## config.mk

```make
export PLATFORM = ihp-sg13g2
export DESIGN_NAME = priority_arb_mux
export DESIGN_NICKNAME = d
export VERILOG_FILES = /design/src/rtl/priority_mux_pkg.sv /design/src/rtl/priority_pick.sv /design/src/rtl/priority_arb_mux.sv
export SDC_FILE = /design/constraint.sdc
export NUM_CORES = 1
export LEC_CHECK = 0
export ABC_AREA = 1
export ABC_CLOCK_PERIOD_IN_PS = 4400
export CAP_MARGIN = 25
export CORE_MARGIN = 24
export CORE_UTILIZATION = 29
export CTS_BUF_LIST = sg13g2_buf_4
export DETAILED_ROUTE_END_ITERATION = 8
export DONT_BUFFER_PORTS = 1
export PLACE_DENSITY_LB_ADDON = 0.25
export SLEW_MARGIN = 25
export SYNTH_ARGS = -nofsm -noshare
export SYNTH_HDL_FRONTEND = slang
export SYNTH_SLANG_ARGS = --single-unit
```

## constraint.sdc

```tcl
create_clock -name clk -period 4.4 [get_ports clk]
set_clock_uncertainty 0.1 [all_clocks]
set_input_delay 0.88 -clock clk [delete_from_list [all_inputs] [get_ports clk]]
set_output_delay 0.88 -clock clk [all_outputs]
set_load 0.01 [all_outputs]
```

## src/rtl/priority_mux_pkg.sv

```systemverilog
// Shared types and helpers for the priority arbitration mux.
// Latency: none (pure functions and types).
// Backpressure: not applicable.
package priority_mux_pkg;

  typedef enum logic {
    MODE_STRICT = 1'b0,
    MODE_AGING  = 1'b1
  } mode_e;

  // Widest priority field the helpers handle; callers truncate to their width.
  localparam int PRIO_MAX_W = 16;

  function automatic logic [PRIO_MAX_W-1:0] eff_prio(
    input logic [PRIO_MAX_W-1:0] prio,
    input logic                  aged,
    input mode_e                 mode,
    input int                    pw
  );
    logic [PRIO_MAX_W-1:0] ones;
    ones = '0;
    for (int b = 0; b < PRIO_MAX_W; b++) begin
      if (b < pw) ones[b] = 1'b1;
    end
    return (mode == MODE_AGING && aged) ? ones : prio;
  endfunction

  // (base + offset) mod n, valid for base < n and offset <= n.
  function automatic int unsigned rr_index(
    input int unsigned base,
    input int unsigned offset,
    input int unsigned n
  );
    int unsigned idx;
    idx = base + offset;
    if (idx >= n) idx = idx - n;
    return idx;
  endfunction

endpackage

```

## src/rtl/priority_pick.sv

```systemverilog
// Picks the highest effective-priority valid channel, ties round-robin after last_grant.
// Latency: combinational.
// Backpressure: none; the caller gates the grant.
module priority_pick
  import priority_mux_pkg::*;
#(
  parameter int N_SIGNALS        = 4,
  parameter int N_PRIORITY_WIDTH = 2,
  parameter int SEL_WIDTH        = $clog2(N_SIGNALS)
) (
  input  logic [N_SIGNALS-1:0]                  valid,
  input  logic [N_SIGNALS*N_PRIORITY_WIDTH-1:0] eff,
  input  logic [SEL_WIDTH-1:0]                  last_grant,
  output logic [SEL_WIDTH-1:0]                  pick,
  output logic                                  any_valid
);

  logic                        found;
  logic [N_PRIORITY_WIDTH-1:0] best;
  int unsigned                 idx;

  // Search order starts just after last_grant; strict '>' keeps the first
  // channel found among equals, which is the round-robin tie-break.
  always_comb begin
    pick  = '0;
    found = 1'b0;
    best  = '0;
    idx   = 0;
    for (int unsigned k = 1; k <= N_SIGNALS; k++) begin
      idx = rr_index(32'(last_grant), k, N_SIGNALS);
      if (valid[idx] && (!found || eff[idx*N_PRIORITY_WIDTH +: N_PRIORITY_WIDTH] > best)) begin
        found = 1'b1;
        best  = eff[idx*N_PRIORITY_WIDTH +: N_PRIORITY_WIDTH];
        pick  = SEL_WIDTH'(idx);
      end
    end
    any_valid = found;
  end

endmodule

```

## src/rtl/priority_arb_mux.sv

```systemverilog
// N-channel priority mux with round-robin tie-break and optional starvation aging.
// Latency: 1 cycle from input accept to out_valid; 1 word/cycle throughput.
// Backpressure: out_valid & !out_ready holds the output register and drops all in_ready.
module priority_arb_mux
  import priority_mux_pkg::*;
#(
  parameter int N_SIGNALS        = 4,
  parameter int N_SIGNAL_WIDTH   = 8,
  parameter int N_PRIORITY_WIDTH = 2,
  parameter int AGE_WIDTH        = 4,
  parameter int AGE_THRESHOLD    = 15,
  parameter int SEL_WIDTH        = $clog2(N_SIGNALS)
) (
  input  logic                                  clk,
  input  logic                                  rst,
  input  logic                                  mode,
  input  logic [N_SIGNALS-1:0]                  in_valid,
  input  logic [N_SIGNALS*N_SIGNAL_WIDTH-1:0]   in_data,
  input  logic [N_SIGNALS*N_PRIORITY_WIDTH-1:0] in_priority,
  output logic [N_SIGNALS-1:0]                  in_ready,
  output logic                                  out_valid,
  output logic [N_SIGNAL_WIDTH-1:0]             out_data,
  output logic [SEL_WIDTH-1:0]                  out_sel,
  output logic [N_PRIORITY_WIDTH-1:0]           out_priority,
  input  logic                                  out_ready
);

  localparam logic [AGE_WIDTH-1:0] AGE_MAX = AGE_WIDTH'(AGE_THRESHOLD);

  logic                                  load_en;
  logic                                  any_valid;
  logic                                  accept;
  logic [SEL_WIDTH-1:0]                  pick;
  logic [SEL_WIDTH-1:0]                  last_grant;
  logic [N_SIGNALS*N_PRIORITY_WIDTH-1:0] eff;
  logic [AGE_WIDTH-1:0]                  age [N_SIGNALS];
  logic [N_SIGNAL_WIDTH-1:0]             pick_data;
  logic [N_PRIORITY_WIDTH-1:0]           pick_prio;

  always_comb begin
    eff = '0;
    for (int i = 0; i < N_SIGNALS; i++) begin
      eff[i*N_PRIORITY_WIDTH +: N_PRIORITY_WIDTH] = N_PRIORITY_WIDTH'(
        eff_prio(PRIO_MAX_W'(in_priority[i*N_PRIORITY_WIDTH +: N_PRIORITY_WIDTH]),
                 age[i] == AGE_MAX, mode_e'(mode), N_PRIORITY_WIDTH));
    end
  end

  priority_pick #(
    .N_SIGNALS        (N_SIGNALS),
    .N_PRIORITY_WIDTH (N_PRIORITY_WIDTH),
    .SEL_WIDTH        (SEL_WIDTH)
  ) u_pick (
    .valid      (in_valid),
    .eff        (eff),
    .last_grant (last_grant),
    .pick       (pick),
    .any_valid  (any_valid)
  );

  assign load_en = !out_valid || out_ready;
  assign accept  = load_en && any_valid && !rst;

  // in_data only feeds the register input, never in_ready.
  always_comb begin
    in_ready  = '0;
    pick_data = '0;
    pick_prio = '0;
    for (int i = 0; i < N_SIGNALS; i++) begin
      if (SEL_WIDTH'(i) == pick) begin
        in_ready[i] = accept;
        pick_data   = in_data[i*N_SIGNAL_WIDTH +: N_SIGNAL_WIDTH];
        pick_prio   = eff[i*N_PRIORITY_WIDTH +: N_PRIORITY_WIDTH];
      end
    end
  end

  always_ff @(posedge clk) begin
    if (rst) begin
      out_valid    <= 1'b0;
      out_data     <= '0;
      out_sel      <= '0;
      out_priority <= '0;
      last_grant   <= SEL_WIDTH'(N_SIGNALS - 1);
      for (int i = 0; i < N_SIGNALS; i++) age[i] <= '0;
    end else begin
      if (accept) begin
        out_valid    <= 1'b1;
        out_data     <= pick_data;
        out_sel      <= pick;
        out_priority <= pick_prio;
        last_grant   <= pick;
      end else if (out_ready) begin
        out_valid <= 1'b0;
      end
      // Ages keep counting through output stalls.
      for (int i = 0; i < N_SIGNALS; i++) begin
        if (!in_valid[i] || (accept && pick == SEL_WIDTH'(i)) || mode == MODE_STRICT)
          age[i] <= '0;
        else if (age[i] < AGE_MAX)
          age[i] <= age[i] + 1'b1;
      end
    end
  end

endmodule

```

==> results of run 1 <==
-- cells in the mapped netlist, drive strengths merged --
master / count / share of area
a21oi: 30 / 0.065
nand2: 86 / 0.15
nor2b: 30 / 0.064
inv: 40 / 0.051
xnor2: 5 / 0.017
buf: 12 / 0.028
dfrbpq: 31 / 0.35
o21ai: 10 / 0.021
nand4: 5 / 0.012
a22oi: 2 / 0.0049
a21o: 12 / 0.035
nor2: 29 / 0.052
nor3: 5 / 0.010
tiehi: 1 / 0.0017
xor2: 1 / 0.0033
and2: 2 / 0.0041
nand3b: 2 / 0.0058
nor4: 1 / 0.0025
nand3: 62 / 0.13
-- through the flow --
stage | setup WS, ns | util | cell area, µm² | cells
2_1_floorplan | 0.695 | - | 4600 | 396
3_3_place_gp | 0.338 | 0.319 | 4590 | 399
3_5_place_dp | 0.287 | 0.319 | 4590 | 399
4_1_cts | 0.275 | 0.328 | 4720 | 409
5_1_grt | 0.00943 | 0.328 | 4730 | 409
6_report | 0.347 | 0.328 | 4730 | 409
-- layout make-up --
| class | count | share of cell area |
|---|---|---|
| repair buffers | 15 | 0.0230 |
| clock buffers | 9 | 0.0276 |
| tie cells | 31 | 0.0476 |
| flip-flops and latches | 31 | 0.321 |
| multi-input cells | 282 | 0.532 |
| clock inverters | 1 | 0.00115 |
| inverters | 40 | 0.0472 |
-- repair_timing --
item / 4_1_cts / 5_1_grt
setup endpoints to repair: 0 / 1
hold endpoints to repair: 0 / 0
hold buffers: 0 / 0
gates resized for setup: 0 / 1
-- routing by layer --
layer	vias to the layer above	track usage
Metal1	1278	-
Metal4	0	0
Metal5	-	0
Metal3	70	0.0832
Metal2	1020	0.119
-- registers in the layout, summed over array words and instances, names as in the netlist --
signal,flops
out_valid,1
out_priority,2
last_grant,2
out_data,8
out_sel,2
age,16
-- worst max path at each step --
| stage | startpoint | end | slack (ns) | cells after the start |
|---|---|---|---|---|
| floorplan | mode | in_ready[0] | 0.70 | 24 |
| global placement | mode | in_ready[3] | 0.34 | 23 |
| detailed placement | mode | in_ready[3] | 0.29 | 23 |
| CTS | mode | in_ready[3] | 0.28 | 23 |
| global route | mode | in_ready[2] | 0.009 | 23 |
| finish | mode | in_ready[0] | 0.35 | 24 |
-- worst max-delay path, delay by kind of cell --
kind,cells,cell delay [ns]
compound gates,3,0.44
buf+inv,3,0.22
simple gates,18,1.53
-- kinds of logic after synthesis --
group                  Yosys count
AND/OR/NAND/NOR                222
AO/OA/AOI/OAI                   54
buffers and inverters           52
flip-flops                      31
XOR/XNOR                         6
other                            1
==> flow_summary.json, run 1 <==
{
  "ys_ff_latch": 31,
  "crit_path_start_kind": "primary input",
  "critPathArrivalTime_ns": 3.07,
  "numCtsBuffers": 9,
  "root_buffer": "buf_4",
  "final_max_slew_viol_count": 0,
  "fin_crit_sh": 0.921,
  "grt_usage": 0.0496,
  "path_class": "primary input to output port",
  "die_y_um": 171,
  "regArea_um2": 1520,
  "grt_max_degree": 9,
  "top_layer": "Metal4",
  "final_cell_mix": "nand2_1 (78), nand3_1 (62), inv_1 (38)",
  "grt_pass1_vias": 2364,
  "die_area_um2": 29200,
  "antenna_found_initial": 0,
  "hold_path_end": "age[3][2]$_SDFFCE_PN0P_",
  "via_count": 2368,
  "worst_slew_pin_slew_ns": 0.263,
  "synth_comb_area_leader": "simple AND/OR/NAND/NOR gates",
  "core-area_um2": 14400,
  "crit-reg2reg-launch": "age[0][0]$_SDFFCE_PN0P_",
  "critPathSlowestCell": "a22oi_1",
  "ant_nets": 0,
  "place.gp.congestion": 0.497,
  "clk_pin_slew_ns": 0.04,
  "hold_viol": 0,
  "drive_gt1_frac": 0.0733,
  "h-tree-depth": 3,
  "drv_fanout": 0,
  "die_w_um": 171,
  "grt_pass1_wl_um": 15900,
  "n_tap_cell": 0,
  "wirelength_metal2_um": 5530,
  "crit_fanout": 8,
  "min_period_ns": 4.05,
  "fin_tns_setup_ns": 0,
  "reg2reg_to": "age[2][3]$_SDFFCE_PN0P_",
  "dpl.hpwl_um": 8870,
  "std_cell_rows": 31,
  "drtIter0Drc": 152,
  "reg2reg_slack_ns": 1.28,
  "yosys.area_share.simple": 0.428,
  "wirelength_um": 10600,
  "place.port_buffers": 0,
  "cts_buffer_depth": 2,
  "max_freq_mhz": 247,
  "whs_path_depth": 2,
  "whs_ns": 0.201,
  "nFillCells": 998,
  "num-nets-final": 458,
  "post-cts-setup-buffer-count": 0,
  "wl_per_cell_um": 25.9,
  "rsz0062_at_grt": "false",
  "dr.pass1.iters": 4,
  "final_common_cell": "nand2_1",
  "wl_metal4_um": 330,
  "cts.sinks": 31,
  "synth.area.mux_share": 0,
  "syn_area_um2": 4380,
  "multiInputGateArea_um2": 2520,
  "reg2regPathDepth": 25,
  "end_kind": "output port",
  "hp-class": "register to register",
  "cp_data_required_time_ns": 3.42,
  "syn_avg_cell_area_um2": 12.0,
  "clk-insertion-delay-late_ns": 0.23,
  "ys_warn_count": 1,
  "yosys.cell_types.count": 26,
  "synth_xor_area_frac": 0.0199,
  "area_growth_pct": 7.86,
  "yosysSeqAreaShare": 0.346,
  "diodes": 0,
  "viasPerCell": 5.79,
  "metal3_length_um": 4750,
  "cp_cell_sequence": "inv_1 -> nor3_1 -> nor2_1 -> nand2_1 -> nand3_1 -> nand2_1 -> nor2b_2 -> nand2_2 -> a22oi_1 -> nand2_2 -> nand2_1 -> a21oi_1 -> nand2_2 -> nand2_2 -> nand2_1 -> nor2b_1 -> nand2_1 -> nand2_1 -> nand2_2 -> a21oi_2 -> inv_2 -> nor2_2 -> nand2_2 -> inv_1",
  "setup_viol": 0,
  "hp-start": "age[3][2]$_SDFFCE_PN0P_",
  "grt-ovfl-total": 0,
  "max_stage_delay_ns": 0.21,
  "synth_cells": 366,
  "synth_compound_area_frac": 0.125,
  "max_cap_violations": 0,
  "io_pins": 65,
  "cts_tree": "done",
  "status": "complete, no violations",
  "drt_drc_violations_left": 0,
  "start_util": 0.304,
  "max_slew_margin": 0.895
}
Power of run 1 is left out: the tool's default activity adds up to more than one toggle a clock period on the data nets, which glitch-free logic cannot reach.
==> run 2: changes to the inputs <==
--- a/config.mk
+++ b/config.mk
@@ -8,6 +8,8 @@
 export ABC_AREA = 1
 export ABC_CLOCK_PERIOD_IN_PS = 4400
 export CAP_MARGIN = 25
+export CELL_PAD_IN_SITES_DETAIL_PLACEMENT = 1
+export CELL_PAD_IN_SITES_GLOBAL_PLACEMENT = 1
 export CORE_MARGIN = 24
 export CORE_UTILIZATION = 29
 export CTS_BUF_LIST = sg13g2_buf_4
==> flow_summary.json, run 2 (same netlist as run 1, synthesis figures left out) <==
{
  "max_freq_mhz": 240,
  "max_cap_violations": 0,
  "drv_fanout": 0,
  "grt_pass1_wl_um": 17200,
  "place.gp.congestion": 0.473,
  "wl_per_cell_um": 28.0,
  "drive_gt1_frac": 0.0728,
  "top_regs": "age (16), out_data (8)",
  "clk_pin_slew_ns": 0.04,
  "num-nets-final": 461,
  "start_util": 0.304,
  "drt_drc_violations_left": 0,
  "die_y_um": 171,
  "final_cell_mix": "nand2_1 (78), nand3_1 (62), inv_1 (38)",
  "largest_reg_flops": 16,
  "setup_viol": 0,
  "reg2reg_slack_ns": 1.20,
  "cts.sinks": 31,
  "end_kind": "output port",
  "root_buffer": "buf_4",
  "cp_data_required_time_ns": 3.42,
  "numCtsBuffers": 9,
  "antenna_found_initial": 0,
  "grt_max_degree": 9,
  "fin_crit_sh": 0.948,
  "cts_buffer_depth": 2,
  "die_w_um": 171,
  "area_growth_pct": 8.44,
  "top_register": "age",
  "hp-class": "register to register",
  "ant_nets": 0,
  "nFillCells": 1143,
  "via_count": 2440,
  "cts_tree": "done",
  "worst_slew_pin_slew_ns": 0.328,
  "viasPerCell": 5.92,
  "grt_usage": 0.0538,
  "die_area_um2": 29200,
  "instances_no_fill": 412,
  "std_cell_rows": 31,
  "fin_util": 0.330,
  "regArea_um2": 1520,
  "clk-insertion-delay-late_ns": 0.23,
  "whs_ns": 0.197,
  "final_max_slew_viol_count": 0,
  "h-tree-depth": 3,
  "n_tap_cell": 0,
  "diodes": 0,
  "drtIter0Drc": 144,
  "dr.pass1.iters": 4,
  "grt-ovfl-total": 0,
  "hold_viol": 0,
  "final_common_cell": "nand2_1",
  "critPathArrivalTime_ns": 3.19,
  "multiInputGateArea_um2": 2520,
  "place_area_um2": 4600,
  "dp.cells": 401,
  "core-area_um2": 14400,
  "dpl.hpwl_um": 9830,
  "finalInstanceArea_um2": 4750,
  "max_slew_margin": 0.869,
  "ctsHoldBuffers": 0,
  "crit_path_start_kind": "primary input",
  "io_pins": 65,
  "wirelength_um": 11500,
  "path_class": "primary input to output port",
  "min_period_ns": 4.17,
  "grt_pass1_vias": 2579,
  "status": "complete, no violations",
  "place.port_buffers": 0,
  "crit_fanout": 8
}
[run 2: path summary, 6_finish.rpt]
| kind | end | from | depth (start not counted) |
|---|---|---|---|
| worst min register to register | age[2][2]$_SDFFCE_PN0P_ | age[2][2]$_SDFFCE_PN0P_ | 2 |
| worst min-delay path | age[2][2]$_SDFFCE_PN0P_ | age[2][2]$_SDFFCE_PN0P_ | 2 |
| worst max register to register | age[2][2]$_SDFFCE_PN0P_ | age[2][1]$_SDFFCE_PN0P_ | 25 |
| worst max-delay path | in_ready[1] | mode | 23 |
[run 2: worst max-delay path, stage by stage]
cell,delay (ns)
nand3_1,0.19
nand3_1,0.11
nand3_1,0.11
nand2_1,0.09
nor2b_2,0.13
nand2_2,0.06
a22oi_1,0.22
nand2_2,0.10
nand2_1,0.07
a21oi_1,0.09
nand2_2,0.07
nand2_2,0.08
nand2_1,0.05
nor2b_1,0.10
nand2_1,0.08
nand2_1,0.06
nand2_2,0.09
a21oi_2,0.14
inv_2,0.09
buf_1,0.11
nor2_1,0.10
nand2_1,0.09
inv_1,0.09
[run 2: per-layer routing]
metal	wire length (µm)	vias up	GRT usage
Metal5	0	-	0
Metal4	399	0	0.00340
Metal3	4360	44	0.0749
Metal2	6770	1111	0.145
Metal1	-	1285	-
[run 2: final cells by class]
class,count,area share
Inverter,40,0.0469
Clock inverter,1,0.00115
Sequential cell,31,0.319
Timing Repair Buffer,18,0.0275
Tie cell,31,0.0473
Multi-Input combinational cell,282,0.530
Clock buffer,9,0.0275
[run 2: timing repair]
item	4_1_cts	5_1_grt
setup endpoints to repair	0	3
setup buffers	0	1
gates resized for setup	0	1
[run 2: stage by stage]
step                setup WS, ns  setup TNS (ns)
floorplan                  0.695               0
global placement           0.301               0
detailed placement         0.221               0
CTS                        0.204               0
global route             -0.0116         -0.0116
finish                     0.229               0
Power of run 2 is left out for the same reason.
==> run 3: changes to the inputs <==
==> constraint.sdc (replaced) <==
create_clock -name clk -period 4.4 [get_ports clk]
set_clock_uncertainty 0.1 [all_clocks]
set_input_delay 0.44 -clock clk [delete_from_list [all_inputs] [get_ports clk]]
set_output_delay 0.44 -clock clk [all_outputs]
set_load 0.01 [all_outputs]
==> flow_summary.json, run 3 (same netlist as run 1, synthesis figures left out) <==
{
  "grt_usage": 0.0525,
  "grt_max_degree": 9,
  "cp_cell_sequence": "buf_1 -> buf_1 -> xnor2_1 -> nor2_2 -> nand3_1 -> nand2_1 -> nand2_1 -> a21oi_1 -> a22oi_1 -> nand2_1 -> nand2_1 -> nor2b_1 -> nand2_1 -> nand2_2 -> nand2_2 -> and2_1 -> nand2_1 -> nand3_1 -> inv_1 -> buf_1 -> nand2_2 -> inv_1",
  "grt_pass1_vias": 2510,
  "n_tap_cell": 0,
  "dr.pass1.iters": 4,
  "std_cell_rows": 31,
  "final_common_cell": "nand2_1",
  "fin_tns_setup_ns": 0,
  "min_period_ns": 3.61,
  "die_y_um": 171,
  "nFillCells": 1135,
  "grt_pass1_wl_um": 16700,
  "clk-insertion-delay-late_ns": 0.23,
  "cts.sinks": 31,
  "start_util": 0.304,
  "max_stage_delay_ns": 0.24,
  "cp_data_required_time_ns": 3.86,
  "num-nets-final": 458,
  "ctsHoldBuffers": 0,
  "path_depth": 22,
  "final_cell_mix": "nand2_1 (78), nand3_1 (62), inv_1 (38)",
  "grt-ovfl-total": 0,
  "worst_slew_pin_slew_ns": 0.280,
  "max_cap_violations": 0,
  "drive_gt1_frac": 0.0709,
  "dpl.hpwl_um": 9620,
  "via_count": 2364,
  "max_slew_margin": 0.888,
  "hp-start": "rst",
  "cp_top_family": "simple AND/OR/NAND/NOR gates",
  "crit_buf_inv": 5,
  "wirelength_metal2_um": 6520,
  "cts_buffer_depth": 2,
  "io_pins": 65,
  "fin_crit_sh": 0.821,
  "post-cts-setup-buffer-count": 0,
  "max_freq_mhz": 277,
  "crit_start": "last_grant[0]$_SDFFE_PP1P_",
  "crit_path_start_kind": "register",
  "numCtsBuffers": 9,
  "top_register": "age",
  "reg2regPathDepth": 28,
  "rsz0062_at_grt": "false",
  "hp-class": "primary input to register",
  "final_max_slew_viol_count": 0,
  "cts_tree": "done",
  "reg2reg_to": "out_data[5]$_SDFFE_PP0P_",
  "path_class": "register to output port",
  "setup_viol": 0,
  "drv_fanout": 0,
  "end_kind": "output port",
  "root_buffer": "buf_4",
  "top_regs": "age (16), out_data (8)",
  "place.gp.congestion": 0.464,
  "diodes": 0,
  "die_area_um2": 29200,
  "wirelength_um": 11200,
  "area_growth_pct": 7.78,
  "wl_per_cell_um": 27.5,
  "ant_nets": 0,
  "metal3_length_um": 4490,
  "worst_path_most_repeated_cell": "nand2_1",
  "cts_repair_resize_count": 0,
  "drt_drc_violations_left": 0,
  "hold_viol": 0,
  "clk_pin_slew_ns": 0.04,
  "place.port_buffers": 0,
  "core-area_um2": 14400,
  "die_w_um": 171,
  "drtIter0Drc": 85,
  "wl_metal4_um": 227,
  "largest_reg_flops": 16,
  "crit-reg2reg-launch": "last_grant[0]$_SDFFE_PP1P_",
  "h-tree-depth": 3,
  "antenna_found_initial": 0,
  "critPathArrivalTime_ns": 3.07,
  "viasPerCell": 5.78,
  "crit_fanout": 8,
  "critPathSlowestCell": "dfrbpq_1",
  "reg2reg_slack_ns": 1.13,
  "worstSetupEndpoint": "in_ready[0]",
  "status": "complete, no violations"
}
-- run 3: metal layers --
metal	GRT usage	vias up	share of wire
Metal3	0.0773	32	0.40
Metal2	0.140	1061	0.58
Metal5	0	-	0
Metal1	-	1271	-
Metal4	0	0	0.020
-- run 3: through the flow --
step	cell area [µm²]	utilization	worst slack [ns]	cells	hold WS (ns)
after floorplan	4600	-	1.58	396	0.170
after global placement	4590	0.319	1.12	399	0.182
after detailed placement	4590	0.319	1.03	399	0.189
after CTS	4720	0.328	0.755	409	0.155
after global routing	4720	0.328	0.388	409	0.135
final	4720	0.328	0.787	409	0.165
-- run 3: final cells by class --
| type | instances | area [µm²] | area share |
|---|---|---|---|
| Multi-Input combinational cell | 282 | 2510 | 0.532 |
| Sequential cell | 31 | 1520 | 0.321 |
| Tie cell | 31 | 225 | 0.0476 |
| Inverter | 40 | 223 | 0.0472 |
| Clock buffer | 9 | 131 | 0.0276 |
| Timing Repair Buffer | 15 | 109 | 0.0230 |
| Clock inverter | 1 | 5.44 | 0.00115 |
-- run 3: worst min-delay path by stage --
| stage | endpoint | slack, ns | depth (start not counted) |
|---|---|---|---|
| after floorplan | age[2][2]$_SDFFCE_PN0P_ | 0.17 | 2 |
| after CTS | out_valid$_SDFFE_PP0P_ | 0.16 | 1 |
| final | out_valid$_SDFFE_PP0P_ | 0.17 | 1 |
| after detailed placement | age[2][2]$_SDFFCE_PN0P_ | 0.19 | 2 |
| after global placement | age[2][2]$_SDFFCE_PN0P_ | 0.18 | 2 |
| after global routing | out_valid$_SDFFE_PP0P_ | 0.14 | 1 |
Power of run 3 is left out for the same reason.
